## src/rtl/hack_ctrl_pkg.sv

```systemverilog
// Shared types and constants for the Hack CPU fetch/execute controller.
package hack_ctrl_pkg;

  typedef enum logic [1:0] {
    StRst,
    StHalt,
    StFetch,
    StExec
  } ctrl_state_e;

  // Jump field bit positions within a C-instruction.
  localparam int unsigned JumpBitJ1 = 2;
  localparam int unsigned JumpBitJ2 = 1;
  localparam int unsigned JumpBitJ3 = 0;

  localparam int unsigned CInstrBit          = 15;
  localparam int unsigned ImemTimeoutDefault = 15;

endpackage

```

## src/rtl/hack_jump_cond.sv

```systemverilog
// Combinational jump decision for a Hack instruction given the ALU flags.
module hack_jump_cond
  import hack_ctrl_pkg::*;
(
  input  logic [15:0] instr_i,
  input  logic        alu_zr_i,
  input  logic        alu_ng_i,
  output logic        jump_o
);

  always_comb begin
    jump_o = 1'b0;
    if (instr_i[CInstrBit]) begin
      jump_o = (instr_i[JumpBitJ1] & alu_ng_i) |
               (instr_i[JumpBitJ2] & alu_zr_i) |
               (instr_i[JumpBitJ3] & ~alu_ng_i & ~alu_zr_i);
    end
  end

endmodule

```

## src/rtl/hack_fetch_ctrl.sv

```systemverilog
// Hack CPU fetch/execute sequencer: run/step/halt control, fetch timeout and retire count.
module hack_fetch_ctrl
  import hack_ctrl_pkg::*;
#(
  parameter int unsigned IMEM_TIMEOUT = ImemTimeoutDefault
) (
  input  logic        clk_i,
  input  logic        reset_i,
  input  logic        run_i,
  input  logic        step_i,
  input  logic        halt_req_i,
  input  logic [15:0] pc_out_i,
  output logic        pc_reset_o,
  output logic        pc_load_o,
  output logic        pc_incr_o,
  output logic        imem_req_o,
  output logic [14:0] imem_addr_o,
  input  logic        imem_ack_i,
  input  logic [15:0] imem_data_i,
  output logic [15:0] instr_o,
  output logic        instr_valid_o,
  input  logic        exec_done_i,
  input  logic        alu_zr_i,
  input  logic        alu_ng_i,
  output logic        halted_o,
  output logic        fault_o,
  output logic [15:0] retired_o
);

  localparam int unsigned WaitW = $clog2(IMEM_TIMEOUT + 1);

  ctrl_state_e      state_q, state_d;
  logic [15:0]      instr_q, instr_d;
  logic             instr_valid_q, instr_valid_d;
  logic             fault_q, fault_d;
  logic [15:0]      retired_q, retired_d;
  logic             halt_pend_q, halt_pend_d;
  logic             step_mode_q, step_mode_d;
  logic [WaitW-1:0] wait_q, wait_d;
  logic             jump;
  logic             unused_pc_msb;

  hack_jump_cond u_jump_cond (
    .instr_i  (instr_q),
    .alu_zr_i (alu_zr_i),
    .alu_ng_i (alu_ng_i),
    .jump_o   (jump)
  );

  // Fetch address space is 15 bits; PC bit 15 wraps away.
  assign imem_addr_o   = pc_out_i[14:0];
  assign unused_pc_msb = pc_out_i[15];

  always_comb begin
    state_d       = state_q;
    instr_d       = instr_q;
    instr_valid_d = 1'b0;
    fault_d       = fault_q;
    retired_d     = retired_q;
    halt_pend_d   = halt_pend_q;
    step_mode_d   = step_mode_q;
    wait_d        = wait_q;
    pc_reset_o    = 1'b0;
    pc_load_o     = 1'b0;
    pc_incr_o     = 1'b0;
    imem_req_o    = 1'b0;
    halted_o      = 1'b0;

    unique case (state_q)
      StRst: begin
        pc_reset_o  = 1'b1;
        halt_pend_d = 1'b0;
        step_mode_d = 1'b0;
        wait_d      = '0;
        state_d     = StHalt;
      end
      StHalt: begin
        halted_o = 1'b1;
        if (run_i) begin
          step_mode_d = 1'b0;
          state_d     = StFetch;
        end else if (step_i) begin
          step_mode_d = 1'b1;
          state_d     = StFetch;
        end
      end
      StFetch: begin
        imem_req_o = 1'b1;
        if (halt_req_i) halt_pend_d = 1'b1;
        if (imem_ack_i) begin
          instr_d       = imem_data_i;
          instr_valid_d = 1'b1;
          wait_d        = '0;
          state_d       = StExec;
        end else if (wait_q == WaitW'(IMEM_TIMEOUT - 1)) begin
          fault_d     = 1'b1;
          wait_d      = '0;
          halt_pend_d = 1'b0;
          step_mode_d = 1'b0;
          state_d     = StHalt;
        end else begin
          wait_d = wait_q + WaitW'(1);
        end
      end
      StExec: begin
        if (halt_req_i) halt_pend_d = 1'b1;
        if (exec_done_i) begin
          pc_load_o = jump;
          pc_incr_o = ~jump;
          retired_d = retired_q + 16'd1;
          // A halt_req arriving in the boundary cycle itself still wins over run.
          if (halt_pend_q || halt_req_i || step_mode_q || !run_i) begin
            halt_pend_d = 1'b0;
            step_mode_d = 1'b0;
            state_d     = StHalt;
          end else begin
            state_d = StFetch;
          end
        end
      end
      default: state_d = StRst;
    endcase

    // A reset abandons the instruction in flight, so the PC must not move.
    if (reset_i) begin
      pc_load_o = 1'b0;
      pc_incr_o = 1'b0;
    end
  end

  always_ff @(posedge clk_i) begin
    if (reset_i) begin
      state_q       <= StRst;
      instr_q       <= '0;
      instr_valid_q <= 1'b0;
      fault_q       <= 1'b0;
      retired_q     <= '0;
      halt_pend_q   <= 1'b0;
      step_mode_q   <= 1'b0;
      wait_q        <= '0;
    end else begin
      state_q       <= state_d;
      instr_q       <= instr_d;
      instr_valid_q <= instr_valid_d;
      fault_q       <= fault_d;
      retired_q     <= retired_d;
      halt_pend_q   <= halt_pend_d;
      step_mode_q   <= step_mode_d;
      wait_q        <= wait_d;
    end
  end

  assign instr_o       = instr_q;
  assign instr_valid_o = instr_valid_q;
  assign fault_o       = fault_q;
  assign retired_o     = retired_q;

endmodule

```

## config.mk

```make
export PLATFORM = asap7
export DESIGN_NAME = hack_fetch_ctrl
export DESIGN_NICKNAME = d
export VERILOG_FILES = /design/src/rtl/hack_ctrl_pkg.sv /design/src/rtl/hack_jump_cond.sv /design/src/rtl/hack_fetch_ctrl.sv
export SDC_FILE = /design/constraint.sdc
export NUM_CORES = 1
export LEC_CHECK = 0
export BUFFER_PORTS_ARGS = -buffer_cell BUFx2_ASAP7_75t_R
export CAP_MARGIN = 20
export CORE_MARGIN = 1
export CORE_UTILIZATION = 50
export CORNER = TC
export DETAILED_ROUTE_END_ITERATION = 12
export HOLD_SLACK_MARGIN = 10.0
export MAX_ROUTING_LAYER = M5
export PLACE_DENSITY = 0.82
export SYNTH_ARGS = -nofsm -noshare
export SYNTH_HDL_FRONTEND = slang
export SYNTH_SLANG_ARGS = --single-unit
```

## constraint.sdc

```tcl
# times in ps, capacitances in fF
create_clock -name clk_i -period 310 [get_ports clk_i]
set_clock_uncertainty 5 [all_clocks]
set_input_delay 46.5 -clock clk_i [delete_from_list [all_inputs] [get_ports clk_i]]
set_output_delay 46.5 -clock clk_i [all_outputs]
set_load 5 [all_outputs]
```

## asap7_excerpts/config.mk

```make
# From asap7/config.mk (excerpt)
# The design's config.mk overrides what is set with ?=.
export DONT_USE_CELLS          = *x1p*_ASAP7* *xp*_ASAP7*
export DONT_USE_CELLS          += SDF* ICG*
export PLACE_DENSITY ?= 0.60
export MIN_ROUTING_LAYER       ?= M2
export MIN_CLK_ROUTING_LAYER   ?= M4
export MAX_ROUTING_LAYER       ?= M7
```

## asap7_excerpts/tech.lef

```lef
# From asap7/lef/asap7_tech_1x_201209.lef (excerpt)
LAYER M1
  TYPE ROUTING ;
  DIRECTION VERTICAL ;
  PITCH 0.036 ;
  WIDTH 0.018 ;
END M1
LAYER M2
  TYPE ROUTING ;
  DIRECTION HORIZONTAL ;
  WIDTH 0.018 ;
  PITCH 0.045 0.036 ;
END M2
LAYER M3
  TYPE ROUTING ;
  DIRECTION VERTICAL ;
  PITCH 0.036 ;
  WIDTH 0.018 ;
END M3
LAYER M4
  TYPE ROUTING ;
  DIRECTION HORIZONTAL ;
  PITCH 0.048 ;
  WIDTH 0.024 ;
END M4
LAYER M5
  TYPE ROUTING ;
  DIRECTION VERTICAL ;
  PITCH 0.048 ;
  WIDTH 0.024 ;
END M5
LAYER M6
  TYPE ROUTING ;
  DIRECTION HORIZONTAL ;
  PITCH 0.064 ;
  WIDTH 0.032 ;
END M6
LAYER M7
  TYPE ROUTING ;
  DIRECTION VERTICAL ;
  PITCH 0.064 ;
  WIDTH 0.032 ;
  TYPE ROUTING ;
  DIRECTION VERTICAL ;
END M7
# From asap7/lef/asap7sc7p5t_28_R_1x_220121a.lef (excerpt)
SITE asap7sc7p5t
  CLASS CORE ;
  SIZE 0.054 BY 0.270 ;
END asap7sc7p5t
```

## asap7_excerpts/setRC.tcl

```tcl
# From asap7/setRC.tcl (excerpt)
# kohm/um and fF/um, for estimates until the routed wires are extracted.
set_layer_rc -layer M2 -resistance 4.62311E-02 -capacitance 1.84542E-01
set_layer_rc -layer M3 -resistance 3.63251E-02 -capacitance 1.53955E-01
set_layer_rc -layer M4 -resistance 2.03083E-02 -capacitance 1.89434E-01
set_layer_rc -layer M5 -resistance 1.93005E-02 -capacitance 1.71593E-01
set_layer_rc -layer M6 -resistance 1.18619E-02 -capacitance 1.76146E-01
set_layer_rc -layer M7 -resistance 1.25311E-02 -capacitance 1.47030E-01
set_wire_rc -signal -resistance 3.23151E-02 -capacitance 1.73323E-01
set_wire_rc -clock -resistance 5.13971E-02 -capacitance 1.44549E-01
```

## asap7_excerpts/cells.lib

```liberty
/* Parts of the Liberty data used for synthesis and timing (excerpt, values as in the source). It
   holds, for a selection of cell families, the type with the most instances after synthesis (run
   1). It also covers part of the worst setup path after layout (run 1). Some of that path's arcs
   have their delay table, with only the index points near the path's slews and loads. The other
   tables are samples, cut to their first index points. All files have the units and conditions of
   the first. Everything else is left out. */
/* asap7/lib/NLDM/asap7sc7p5t_INVBUF_RVT_TT_nldm_220122.lib.gz */
library (asap7sc7p5t_INVBUF_RVT_TT_nldm_211120) {
  delay_model : table_lookup;
  capacitive_load_unit (1,ff);
  leakage_power_unit : "1pW";
  time_unit : "1ps";
  voltage_unit : "1V";
  input_threshold_pct_fall : 50;
  input_threshold_pct_rise : 50;
  nom_temperature : 25;
  nom_voltage : 0.7;
  output_threshold_pct_fall : 50;
  output_threshold_pct_rise : 50;
  slew_lower_threshold_pct_fall : 10;
  slew_lower_threshold_pct_rise : 10;
  slew_upper_threshold_pct_fall : 90;
  slew_upper_threshold_pct_rise : 90;
  operating_conditions (PVT_0P7V_25C) {
    process : 1;
    temperature : 25;
    voltage : 0.7;
  }
  lu_table_template (delay_template_7x7_x1) {
    variable_1 : input_net_transition;
    variable_2 : total_output_net_capacitance;
  }
  cell (BUFx2_ASAP7_75t_R) {
    area : 0.0729;
    leakage_power () {
      value : 136.426;
    }
    pin (Y) {
      direction : output;
      function : "A";
      timing () {
        related_pin : "A";
        timing_sense : positive_unate;
        timing_type : combinational;
        cell_rise (delay_template_7x7_x1) {
          index_1 ("20, 40");
          index_2 ("2.88, 5.76, 11.52");
          values ( \
            "25.515, 31.5351, 43.0399", \
            "31.04, 37.1229, 48.6769" \
          );
        }
      }
    }
    pin (A) {
      direction : input;
      capacitance : 0.534279;
    }
  }
  cell (BUFx3_ASAP7_75t_R) {
    area : 0.08748;
    pin (Y) {
      direction : output;
      function : "A";
      timing () {
        related_pin : "A";
        timing_sense : positive_unate;
        timing_type : combinational;
        cell_fall (delay_template_7x7_x1) {
          index_1 ("20, 40");
          index_2 ("5.76, 11.52");
          values ( \
            "27.9728, 34.4761", \
            "34.4179, 41.1153" \
          );
        }
      }
    }
    pin (A) {
      direction : input;
      capacitance : 0.62959;
    }
  }
  cell (INVx1_ASAP7_75t_R) {
    area : 0.04374;
    leakage_power () {
      value : 51.1588;
    }
    pin (Y) {
      direction : output;
      function : "!A";
      timing () {
        related_pin : "A";
        timing_sense : negative_unate;
        timing_type : combinational;
        cell_rise (delay_template_7x7_x1) {
          index_1 ("20, 40");
          index_2 ("2.88, 5.76, 11.52");
          values ( \
            "21.1646, 32.4575, 55.0418", \
            "28.2361, 39.9619, 62.513" \
          );
        }
      }
    }
    pin (A) {
      direction : input;
      capacitance : 0.619928;
    }
  }
}
/* asap7/lib/NLDM/asap7sc7p5t_OA_RVT_TT_nldm_211120.lib.gz */
library (asap7sc7p5t_OA_RVT_TT_nldm_211120) {
  power_lut_template (power_template_7x7_x1) {
    variable_1 : input_transition_time;
    variable_2 : total_output_net_capacitance;
  }
  cell (OA211x2_ASAP7_75t_R) {
    area : 0.11664;
    leakage_power () {
      value : 158.446;
    }
    pin (Y) {
      direction : output;
      function : "(A1 * B * C) + (A2 * B * C)";
      internal_power () {
        related_pin : "C";
        when : "(!A1 * A2 * B)";
        rise_power (power_template_7x7_x1) {
          index_1 ("5, 10, 20");
          index_2 ("1.44, 2.88");
          values ( \
            "0.182451, 0.188444", \
            "0.18054, 0.186668", \
            "0.179179, 0.184837" \
          );
        }
      }
    }
    pin (A1) {
      direction : input;
      capacitance : 0.488092;
    }
    pin (A2) {
      direction : input;
      capacitance : 0.516908;
    }
    pin (B) {
      direction : input;
      capacitance : 0.393812;
    }
    pin (C) {
      direction : input;
      capacitance : 0.404454;
    }
  }
}
/* asap7/lib/NLDM/asap7sc7p5t_SEQ_RVT_TT_nldm_220123.lib */
library (asap7sc7p5t_SEQ_RVT_TT_nldm_220123) {
  lu_table_template (delay_template_7x7) {
    variable_1 : input_net_transition;
    variable_2 : total_output_net_capacitance;
  }
  power_lut_template (passive_power_template_7x1) {
    variable_1 : input_transition_time;
  }
  cell (DFFHQNx1_ASAP7_75t_R) {
    area : 0.2916;
    leakage_power () {
      value : 229.737;
    }
    pin (QN) {
      direction : output;
      function : "IQN";
      timing () {
        related_pin : "CLK";
        timing_sense : non_unate;
        timing_type : rising_edge;
        cell_fall (delay_template_7x7) {
          index_1 ("20, 40");
          index_2 ("0.72, 1.44");
          values ( \
            "50.4067, 55.6394", \
            "56.0443, 61.2689" \
          );
        }
      }
    }
    pin (CLK) {
      direction : input;
      capacitance : 0.474736;
      internal_power () {
        when : "(!D * !QN)";
        fall_power (passive_power_template_7x1) {
          index_1 ("5, 10, 20");
          values ( \
            "0.573837, 0.570405, 0.564506" \
          );
        }
      }
    }
    pin (D) {
      direction : input;
      capacitance : 0.558822;
    }
    ff (IQN,IQNN) {
      clocked_on : "CLK";
      next_state : "!D";
    }
  }
}
/* asap7/lib/NLDM/asap7sc7p5t_SIMPLE_RVT_TT_nldm_211120.lib.gz */
library (asap7sc7p5t_SIMPLE_RVT_TT_nldm_211120) {
  lu_table_template (delay_template_7x7_x1) {
    variable_1 : input_net_transition;
    variable_2 : total_output_net_capacitance;
  }
  cell (NAND2x1_ASAP7_75t_R) {
    area : 0.08748;
    leakage_power () {
      value : 91.2355;
    }
    pin (Y) {
      direction : output;
      function : "(!A) + (!B)";
      timing () {
        related_pin : "B";
        timing_sense : negative_unate;
        timing_type : combinational;
        cell_fall (delay_template_7x7_x1) {
          index_1 ("20, 40");
          index_2 ("0.72, 1.44, 2.88");
          values ( \
            "10.2158, 13.1088, 17.7457", \
            "12.9037, 16.8992, 23.1671" \
          );
        }
      }
    }
    pin (A) {
      direction : input;
      capacitance : 0.990183;
    }
    pin (B) {
      direction : input;
      capacitance : 0.990331;
    }
  }
}
```

# --- Cells and area after synthesis (run 1), for the excerpt's cell types ---
synth_cell_usage:
  columns: ["cell_type", "count", "total_area_um2"]
  rows:
  - ["INVx1", 44, 1.925]
  - ["DFFHQNx1", 42, 12.247]
  - ["BUFx2", 25, 1.822]
  - ["OA211x2", 22, 2.566]
  - ["NAND2x1", 20, 1.750]
  - ["other types (24)", 100, 11.022]
  - ["total", 253, 31.332]

# --- Worst setup path after layout (run 1), arc by arc ---
# Extracted parasitics: loads include the wires, and delays are computed at the effective capacitance, not at the whole load.
layout_path_start:
  path_kind: "flip-flop to output port"
  launch_clock_arrival_ps: 53.7
layout_path_arcs:
  columns: ["cell_type", "pins", "edges", "input_wire_delay_ps", "in_slew_ps", "output_load_fF", "arc_delay_ps"]
  rows:
  - ["DFFHQNx1", "CLK->QN", "rise->fall", 0.0, 38.1, 1.34, 60.0]
  - ["BUFx3", "A->Y", "fall->fall", 0.1, 24.0, 7.13, 30.1]
  - ["INVx1", "A->Y", "fall->rise", 1.7, 22.6, 3.36, 23.8]
  - ["NAND2x1", "B->Y", "rise->fall", 0.1, 34.6, 1.90, 17.7]
  - ["INVx1", "A->Y", "fall->rise", 0.0, 21.2, 3.31, 23.2]
  - ["BUFx2", "A->Y", "rise->rise", 0.3, 33.9, 5.23, 34.0]
layout_capture:
  t_arrival_ps: 245.2
  required_ps: 258.5
  path_slack_ps: 13.3

==> flow_metrics.py, run 1 <==
metrics = {
    "status": {
        "outcome": "complete, no violations",
    },
    "critical_path": {
        "critPathCaptureType": "output pin",
        "crit_type": "flip-flop to output pin",
        "timing.critical_path.buf_inv": 4,
        "crit_fanout": 8,
        "worstPathArrival_ps": 245,
        "crit_path_start_kind": "flip-flop",
        "cpMostUsedCell": "INVx1",
        "max_stage_delay_ps": 60,
        "cp_cell_sequence": "BUFx3 > INVx1 > NAND2x1 > INVx1 > BUFx2",
        "crit_family": "buffers and inverters",
        "slowest_stage": "DFFHQNx1",
        "required_ps": 259,
    },
    "clock_network": {
        "htreeDepth": 2,
        "cts_resized": 0,
        "path_clk_slew_ps": 38,
        "clock_sinks": 42,
        "cts_tree": "built",
        "numCtsBuffers": 5,
        "ctsLongestPathBuffers": 2,
        "clkLatencyLatePin_ps": 56,
        "cts_root_buf": "BUFx2",
    },
    "die": {
        "dieWidth_um": 9.92,
        "dieHeight_um": 9.92,
        "io_pins": 95,
        "start_util": 0.508,
        "rows": 29,
        "dieArea_um2": 98.3,
        "core_um2": 61.7,
    },
    "power_and_ir_drop": {
        "p_leak_uw": 0.0339,
        "p_per_area_nw_per_um2": 10100,
        "vdd_drop_max_mv": 2.31,
    },
    "detailed_routing": {
        "drc": 0,
        "drt_iter0_drc": 26,
        "first_pass_iters": 2,
        "viasPerCell": 6.40,
        "final_antenna_net_count": 0,
        "wl_um": 591,
        "wl_per_cell_um": 1.59,
        "vias": 2379,
    },
    "logic_synthesis": {
        "synth_area_um2": 31.3,
        "yosysUniqueCellTypes": 29,
        "yosysWarnings": 1,
        "ys_dominant_reg_cell": "DFFHQNx1",
        "synthArstFlopShare": 0,
        "syn_avg_cell_area_um2": 0.124,
        "synth_nets": 294,
        "netlist_instances": 253,
        "synth_seq_cells": 42,
        "seq_area_frac_synth": 0.391,
    },
    "timing": {
        "worst_pin_slew_ps": 100,
        "drv_slew": 0,
        "tns_ps": 0,
        "rsz0062_at_grt": "false",
        "fmax_mhz": 3370,
        "maxSlewHeadroom": 0.686,
        "period_share": 0.957,
        "setup_violations": 0,
        "hold_violations": 0,
        "setup_ws_ps": 13.3,
        "min_period_ps": 297,
    },
    "cells_and_area": {
        "nets": 354,
        "multi_input_comb_area_um2": 14.8,
        "drive_gt1_frac": 0.433,
        "antennaDiodeCount": 0,
        "nFillCells": 327,
        "areaGrowthSynthToFinish_pct": 19.3,
        "register_area_um2": 12.2,
    },
    "global_route": {
        "grtUsagem4": 0.0277,
        "grt_use_m2": 0.162,
        "grt_pass1_wl_um": 943,
        "grt.overflow.total": 0,
        "grt_start_max_net_pins": 34,
        "busiest_layer": "M2",
        "grt_pass1_vias": 2151,
        "track_usage": 0.0941,
        "gr-usage-m3": 0.135,
    },
    "placed_design": {
        "portBuffers": 63,
        "pre_cts_ws_ps": 47.5,
        "hpwlAfterDp_um": 438,
        "gp_congestion": 0.538,
    },
    "job": {
        "drv_cap": 0,
    },
    "min_path": {
        "min_path_type": "input port to flip-flop",
    },
}
==> area by class of cell <==
type | instances | area share
clock buffer | 6 | 0.0129
multi-input combinational | 138 | 0.397
timing repair buffer | 81 | 0.160
tap | 58 | 0.0453
inverter | 45 | 0.0531
clock inverter | 2 | 0.00390
sequential | 42 | 0.328
==> cell usage after synthesis, types with 3 or more instances <==
master	n	area, um2
OR4x1	8	0.816
OR3x1	9	0.787
AND2x2	3	0.262
NOR3x1	4	0.642
NAND2x1	20	1.75
AND4x1	3	0.306
BUFx6f	3	0.437
BUFx2	25	1.82
INVx1	44	1.92
OR2x2	8	0.700
OA21x2	5	0.510
NOR2x1	8	0.700
AND3x1	11	0.962
XNOR2x2	4	0.642
DFFHQNx1	42	12.2
OR5x1	6	0.700
OA211x2	22	2.57
AO21x1	4	0.350
AND5x1	3	0.350
OAI21x1	10	1.17
==> metrics by stage <==
| step | hold slack [ps] | cells | util | power (uW) | instance area, um2 |
|---|---|---|---|---|---|
| after floorplan | 49.4 | 253 | - | 290 | 31.3 |
| after global placement | 51.6 | 350 | 0.578 | 301 | 35.7 |
| after detailed placement | 52.9 | 350 | 0.578 | 302 | 35.7 |
| after CTS | 10.0 | 359 | 0.590 | 374 | 36.4 |
| after global routing | 10.3 | 372 | 0.605 | 387 | 37.4 |
| final | 12.8 | 372 | 0.605 | 377 | 37.4 |
==> placed cells by master (no fill, tap or decap), drive strengths merged, types with 5 or more instances in the layout <==
master,netlist,final
OR3,10,10
DFFHQN,42,42
OA21,5,5
NOR2,8,8
OAI21,10,10
BUF,28,87
NAND2,20,20
OA211,22,22
OR5,6,6
INV,45,47
OR2,9,9
AND3,11,11
OR4,8,8
==> registers in the layout (all words and copies together) (netlist names) <==
register / flops
retired_o: 16
wait_q: 4
instr_valid_o: 1
fault_o: 1
step_mode_q: 1
halt_pend_q: 1
instr_o: 16
state_q: 2
==> report_power, final <==
| part | internal, uW | total [uW] | switching [uW] |
|---|---|---|---|
| clock | 25.0 | 77.9 | 52.9 |
| combinational | 48.0 | 110 | 62.0 |
| sequential | 179 | 189 | 9.56 |
==> metal layers <==
| metal | routed length [um] | up-vias |
|---|---|---|
| M7 | 0 | - |
| M6 | 0 | 0 |
| M5 | 34 | 0 |
| M4 | 54 | 66 |
| M3 | 267 | 128 |
| M2 | 235 | 1229 |
| M1 | - | 956 |
==> worst min-delay path, delay by kind of cell <==
family / cells / cell delay [ps]
AND/OR/NAND/NOR: 1 / 11
buffers and inverters: 1 / 17
AO/OA/AOI/OAI: 1 / 15
==> worst paths after layout <==
path / endpoint / cells after the start / start / slack (ps)
setup / recovery: imem_req_o / 5 / state_q[1]$_SDFFE_PP0P_ / 13
hold / removal: state_q[1]$_SDFFE_PP0P_ / 3 / step_i / 13
setup reg to reg: retired_o[12]$_SDFFE_PP0P_ / 4 / retired_o[3]$_SDFFE_PP0P_ / 43
hold reg to reg: retired_o[7]$_SDFFE_PP0P_ / 1 / retired_o[7]$_SDFFE_PP0P_ / 53
==> kinds of logic after synthesis <==
kind of cell | after synthesis | share of synthesized area
simple gates | 85 | 0.263
buf+inv | 73 | 0.135
compound gates | 48 | 0.185
flops | 42 | 0.391
xor+xnor | 5 | 0.0256
==> timing repair <==
item                                    CTS  global route
hold buffers                              1            12
setup buffers                             0             1
endpoints found under the setup margin    0             1
endpoints found under the hold margin     1            12
(Power assumes the default switching activity.)
==> run 2: changes to the inputs <==
--- a/config.mk
+++ b/config.mk
@@ -5,15 +5,16 @@
 export SDC_FILE = /design/constraint.sdc
 export NUM_CORES = 1
 export LEC_CHECK = 0
+export ABC_AREA = 1
 export BUFFER_PORTS_ARGS = -buffer_cell BUFx2_ASAP7_75t_R
 export CAP_MARGIN = 20
 export CORE_MARGIN = 1
-export CORE_UTILIZATION = 50
+export CORE_UTILIZATION = 30
 export CORNER = TC
 export DETAILED_ROUTE_END_ITERATION = 12
 export HOLD_SLACK_MARGIN = 10.0
 export MAX_ROUTING_LAYER = M5
-export PLACE_DENSITY = 0.82
+export PLACE_DENSITY = 0.55
 export SYNTH_ARGS = -nofsm -noshare
 export SYNTH_HDL_FRONTEND = slang
 export SYNTH_SLANG_ARGS = --single-unit
==> flow_metrics.py, run 2 <==
metrics = {
    "detailed_routing": {
        "viasPerCell": 5.50,
        "drc": 0,
        "m2_length_um": 280,
        "wl_per_cell_um": 1.47,
        "drt_iter0_drc": 18,
        "wl_um": 623,
        "route.m3.wl_um": 271,
        "final_antenna_net_count": 0,
        "route.m4.wl_um": 43,
        "first_pass_iters": 2,
        "vias": 2339,
        "top_layer_used": "M5",
    },
    "clock_network": {
        "ctsLongestPathBuffers": 2,
        "numCtsBuffers": 5,
        "cts_tree": "built",
        "htreeDepth": 2,
        "clock_sinks": 42,
        "path_clk_slew_ps": 42,
        "cts_root_buf": "BUFx2",
        "clkLatencyLatePin_ps": 57,
    },
    "cells_and_area": {
        "final_util": 0.384,
        "areaGrowthSynthToFinish_pct": 23.2,
        "drive_gt1_frac": 0.421,
        "antennaDiodeCount": 0,
        "final_common_cell": "BUFx2",
        "nFillCells": 574,
        "final_cell_mix": "BUFx2 (84), INVx1 (44), NAND2x1 (43)",
        "nets": 389,
    },
    "timing": {
        "hold_violations": 0,
        "fmax_mhz": 3350,
        "rsz0062_at_grt": "true",
        "setup_ws_ps": 11.6,
        "setup_violations": 0,
        "drv_slew": 0,
        "whs_ps": 18.1,
        "period_share": 0.962,
        "min_period_ps": 298,
        "maxSlewHeadroom": 0.811,
        "tns_ps": 0,
        "worst_pin_slew_ps": 60.4,
    },
    "power_and_ir_drop": {
        "vdd_drop_max_mv": 3.20,
        "p_clk_frac": 0.290,
        "p_leak_uw": 0.0373,
        "combPwrFrac": 0.270,
        "sequentialPowerShare": 0.440,
        "power_switching_share": 0.311,
        "p_per_area_nw_per_um2": 10300,
        "p_switching_uw": 133,
        "p_int_uw": 294,
    },
    "logic_synthesis": {
        "synthArstFlopShare": 0,
        "synthAdderAreaFrac": 0,
        "synth_area_um2": 33.7,
        "yosysWarnings": 1,
        "synth_comb_area_leader": "simple AND/OR/NAND/NOR gates",
        "ys_dominant_reg_cell": "DFFHQNx1",
        "synth-simple-area-share": 0.325,
        "synth_seq_cells": 42,
        "synth_compound_area_frac": 0.174,
        "syn_avg_cell_area_um2": 0.122,
        "synthTopCellsByArea": "DFFHQNx1 (36%), NAND2x1 (11%), NOR2x1 (7.5%)",
        "synth-xor-area-share": 0.00476,
        "synth.most_common_cell": "INVx1",
        "yosysTopAreaCell": "DFFHQNx1",
        "synth_nets": 318,
        "yosysTopAreaCellShare": 0.363,
        "netlist_instances": 277,
        "yosysUniqueCellTypes": 31,
        "seq_area_frac_synth": 0.363,
        "ys_top_cells_by_count": "INVx1 (44), NAND2x1 (43), DFFHQNx1 (42)",
    },
    "status": {
        "outcome": "complete, no violations",
    },
    "critical_path": {
        "r2r-start": "state_q[0]$_SDFFE_PP0P_",
        "ff2ff_path_depth": 7,
        "crit_fanout": 6,
        "crit_type": "flip-flop to output pin",
        "worstPathArrival_ps": 247,
        "critPathCaptureType": "output pin",
        "crit_path_start_kind": "flip-flop",
        "timing.rr.end": "instr_o[9]$_SDFFE_PP0P_",
        "required_ps": 259,
        "r2r_setup_slack_ps": 48,
    },
    "min_path": {
        "min_path_cells": 5,
        "min_to": "halt_pend_q$_SDFFE_PP0P_",
        "min_path_type": "input port to flip-flop",
        "hold_path_startpoint": "halt_req_i",
    },
    "die": {
        "dieHeight_um": 12.6,
        "core_um2": 108,
        "rows": 38,
        "io_pins": 95,
        "start_util": 0.312,
        "dieWidth_um": 12.6,
        "dieArea_um2": 159,
    },
    "placed_design": {
        "gp_congestion": 0.543,
        "pre_cts_ws_ps": 35.1,
        "hpwlAfterDp_um": 483,
        "portBuffers": 63,
    },
    "global_route": {
        "grt_pass1_vias": 2327,
        "grt.overflow.total": 0,
        "track_usage": 0.0647,
        "grt_start_max_net_pins": 17,
        "grt_pass1_wl_mm": 1.04,
    },
    "job": {
        "drv_cap": 0,
    },
}
-- run 2: cell types whose count changed after synthesis, moves of 5 or more --
| cell | previous run | this run |
|---|---|---|
| AND3x1 | 11 | 6 |
| AOI21x1 | 2 | 10 |
| BUFx2 | 25 | 19 |
| NAND2x1 | 20 | 43 |
| NOR2x1 | 8 | 29 |
| NOR2x2 | 0 | 6 |
| OR2x2 | 8 | 2 |
| OR3x1 | 9 | 4 |
| OR4x1 | 8 | 1 |
| OR5x1 | 6 | 0 |
-- run 2: how the worst max path moves through the flow --
stage,slack (ps),start,depth (start not counted),end
global placement,35,state_q[0]$_SDFFE_PP0P_,5,pc_incr_o
floorplan,63,state_q[0]$_SDFFE_PP0P_,5,pc_load_o
finish,12,state_q[1]$_SDFFE_PP0P_,5,pc_incr_o
detailed placement,35,state_q[0]$_SDFFE_PP0P_,5,pc_incr_o
CTS,4,state_q[1]$_SDFFE_PP0P_,5,pc_load_o
global route,-0.7,state_q[1]$_SDFFE_PP0P_,5,pc_load_o
-- run 2: cells by family (layout without fill, tap and decap cells) --
group           after synthesis  in the layout
simple gates                111            111
compound gates               51             51
xor+xnor                      1              1
flops                        42             42
buf+inv                      72            144
-- run 2: layer usage --
metal	global-route usage	vias up
M1	-	997
M2	0.113	1175
M3	0.0912	113
M4	0.0207	54
M5	0.0201	0
M6	-	0
M7	-	-
-- run 2: cell type report --
cell class / instances / area (um2) / share of cell area
Clock buffer: 8 / 1.12 / 0.0270
Inverter: 48 / 2.26 / 0.0544
Multi-Input combinational cell: 163 / 17.0 / 0.409
Sequential cell: 42 / 12.3 / 0.296
Tap cell: 76 / 2.22 / 0.0534
Timing Repair Buffer: 88 / 6.66 / 0.160
-- run 2: repair_timing --
item | CTS | global route
hold buffers | 16 | 0
setup endpoints to repair | 2 | 1
setup buffers | 2 | 0
hold endpoints to repair | 16 | 0
gates resized for setup | 2 | 1
-- run 2: worst max-delay path, cell delays in order (launching register included) --
cell	delay (ps)
DFFHQNx2	71
NOR2x2	20
NAND2x2	21
BUFx3	29
NOR3x1	18
BUFx2	31
-- run 2: metrics by stage --
step | cell area (um2) | total power (uW) | std cells
5_1_grt | 41.5 | 441 | 425
3_3_place_gp | 39.0 | 305 | 399
4_1_cts | 41.5 | 430 | 425
2_1_floorplan | 33.7 | 293 | 277
6_report | 41.5 | 427 | 425
3_5_place_dp | 39.0 | 305 | 399
-- run 2: power by group through the flow --
stage / Clock, uW / Sequential [uW] / Combinational (uW)
after floorplan: 0 / 195 / 98.1
after global placement: 0 / 198 / 106
after detailed placement: 0 / 198 / 106
after CTS: 126 / 188 / 116
after global routing: 131 / 189 / 121
final: 124 / 188 / 115
==> run 3: changes to the inputs <==
--- a/config.mk
+++ b/config.mk
@@ -15,6 +15,7 @@
 export HOLD_SLACK_MARGIN = 10.0
 export MAX_ROUTING_LAYER = M5
 export PLACE_DENSITY = 0.55
+export RECOVER_POWER = 100
 export SYNTH_ARGS = -nofsm -noshare
 export SYNTH_HDL_FRONTEND = slang
 export SYNTH_SLANG_ARGS = --single-unit
==> flow_metrics.py, run 3 (synthesis gave the netlist of run 2 again) <==
metrics = {
    "power_and_ir_drop": {
        "combPwrFrac": 0.269,
        "p_clk_frac": 0.290,
        "p_switching_uw": 133,
        "p_int_uw": 293,
        "power_switching_share": 0.311,
        "p_leak_uw": 0.0372,
        "p_per_area_nw_per_um2": 10300,
        "sequentialPowerShare": 0.441,
        "vdd_drop_max_mv": 3.19,
        "power_uw": 426,
    },
    "cells_and_area": {
        "nets": 389,
        "final_cell_mix": "BUFx2 (85), INVx1 (44), NAND2x1 (44)",
        "final_common_cell": "BUFx2",
        "drive_gt1_frac": 0.418,
        "nFillCells": 576,
        "areaGrowthSynthToFinish_pct": 23.0,
        "final_util": 0.384,
        "antennaDiodeCount": 0,
    },
    "critical_path": {
        "r2r_setup_slack_ps": 14,
        "critPathCaptureType": "output pin",
        "cp_cell_sequence": "NOR2x2 > NAND2x2 > BUFx3 > NOR3x1 > BUFx2",
        "crit_family": "flip-flops",
        "crit_type": "flip-flop to output pin",
        "required_ps": 259,
        "crit_fanout": 6,
        "slowest_stage": "DFFHQNx2",
        "max_stage_delay_ps": 71,
        "crit_path_start_kind": "flip-flop",
        "timing.critical_path.buf_inv": 2,
        "worstPathArrival_ps": 247,
    },
    "clock_network": {
        "clkLatencyLatePin_ps": 57,
        "cts_tree": "built",
        "path_clk_slew_ps": 42,
        "cts_root_buf": "BUFx2",
        "clock_sinks": 42,
        "numCtsBuffers": 5,
        "htreeDepth": 2,
        "ctsLongestPathBuffers": 2,
    },
    "detailed_routing": {
        "drt_iter0_drc": 18,
        "vias": 2345,
        "final_antenna_net_count": 0,
        "wl_per_cell_um": 1.47,
        "viasPerCell": 5.52,
        "wl_um": 623,
        "drc": 0,
        "first_pass_iters": 2,
    },
    "placed_design": {
        "portBuffers": 63,
        "gp_congestion": 0.543,
        "hpwlAfterDp_um": 483,
    },
    "global_route": {
        "grt_pass1_vias": 2327,
        "grtUsagem4": 0.0207,
        "grt_start_max_net_pins": 17,
        "grt_pass1_wl_mm": 1.04,
        "grt.overflow.total": 0,
        "gr-usage-m3": 0.0912,
        "track_usage": 0.0647,
        "busiest_layer": "M2",
        "grt_use_m2": 0.113,
    },
    "timing": {
        "period_share": 0.963,
        "hold_violations": 0,
        "worst_pin_slew_ps": 114,
        "setup_violations": 0,
        "min_period_ps": 298,
        "rsz0062_at_grt": "true",
        "drv_slew": 0,
        "maxSlewHeadroom": 0.645,
        "fmax_mhz": 3350,
    },
    "die": {
        "dieHeight_um": 12.6,
        "start_util": 0.312,
        "dieArea_um2": 159,
        "io_pins": 95,
        "dieWidth_um": 12.6,
        "core_um2": 108,
        "rows": 38,
    },
    "min_path": {
        "min_path_type": "input port to flip-flop",
    },
    "job": {
        "drv_cap": 0,
    },
    "status": {
        "outcome": "complete, no violations",
    },
}
-- run 3: cell count changes in the layout (fill, tap and decap cells not counted) --
| cell | previous run | this run |
|---|---|---|
| NAND2x1 | 43 | 44 |
| BUFx2 | 84 | 85 |
| BUFx3 | 7 | 6 |
| NAND2x2 | 4 | 3 |
-- run 3: area by class of cell --
type / instances / area, um2 / area share
multi-input combinational: 163 / 16.9 / 0.409
inverter: 48 / 2.26 / 0.0545
tap: 76 / 2.22 / 0.0534
timing repair buffer: 88 / 6.65 / 0.160
clock buffer: 8 / 1.12 / 0.0271
sequential: 42 / 12.3 / 0.296
-- run 3: final timing paths --
check | startpoint | to | depth (start not counted)
worst max-delay path | state_q[1]$_SDFFE_PP0P_ | pc_incr_o | 5
worst min-delay path | halt_req_i | halt_pend_q$_SDFFE_PP0P_ | 5
worst max register to register | state_q[0]$_SDFFE_PP0P_ | instr_o[9]$_SDFFE_PP0P_ | 7
worst min register to register | retired_o[5]$_SDFFE_PP0P_ | retired_o[5]$_SDFFE_PP0P_ | 1
-- run 3: metrics by stage --
step           setup slack, ps  setup TNS, ps  cells  area [um2]  hold slack, ps
2_1_floorplan             63.3              0    277        33.7            50.7
4_1_cts                   4.22              0    425        41.5            15.6
5_1_grt                 -0.662         -0.662    425        41.5            16.1
3_5_place_dp              35.1              0    399        39.0            60.8
3_3_place_gp              35.0              0    399        39.0            60.6
6_report                  11.6              0    425        41.5            18.1
-- run 3: what timing repair did --
item	4_1_cts	5_1_grt
endpoints found under the hold margin	16	0
setup buffers	2	0
pin swaps	0	0
endpoints found under the setup margin	2	1
hold buffers	16	0
gates resized for setup	2	1
-- run 3: routing by layer --
metal / routed length, um / up-vias / part of all wire
M7: 0 / - / 0
M4: 43 / 54 / 0.069
M1: - / 997 / -
M6: 0 / 0 / 0
M3: 271 / 113 / 0.43
M5: 27 / 0 / 0.043
M2: 280 / 1181 / 0.45
-- run 3: worst min-delay path, cell delays in order --
cell	delay, ps
BUFx2	15
INVx1	7
NAND2x1	10
NAND2x1	14
AOI21x1	9
-- run 3: power groups by stage --
stage | clock network (uW) | registers [uW] | logic [uW]
3_3_place_gp | 0 | 198 | 106
6_report | 124 | 188 | 115
2_1_floorplan | 0 | 195 | 98.1
5_1_grt | 131 | 189 | 121
4_1_cts | 126 | 188 | 116
3_5_place_dp | 0 | 198 | 106
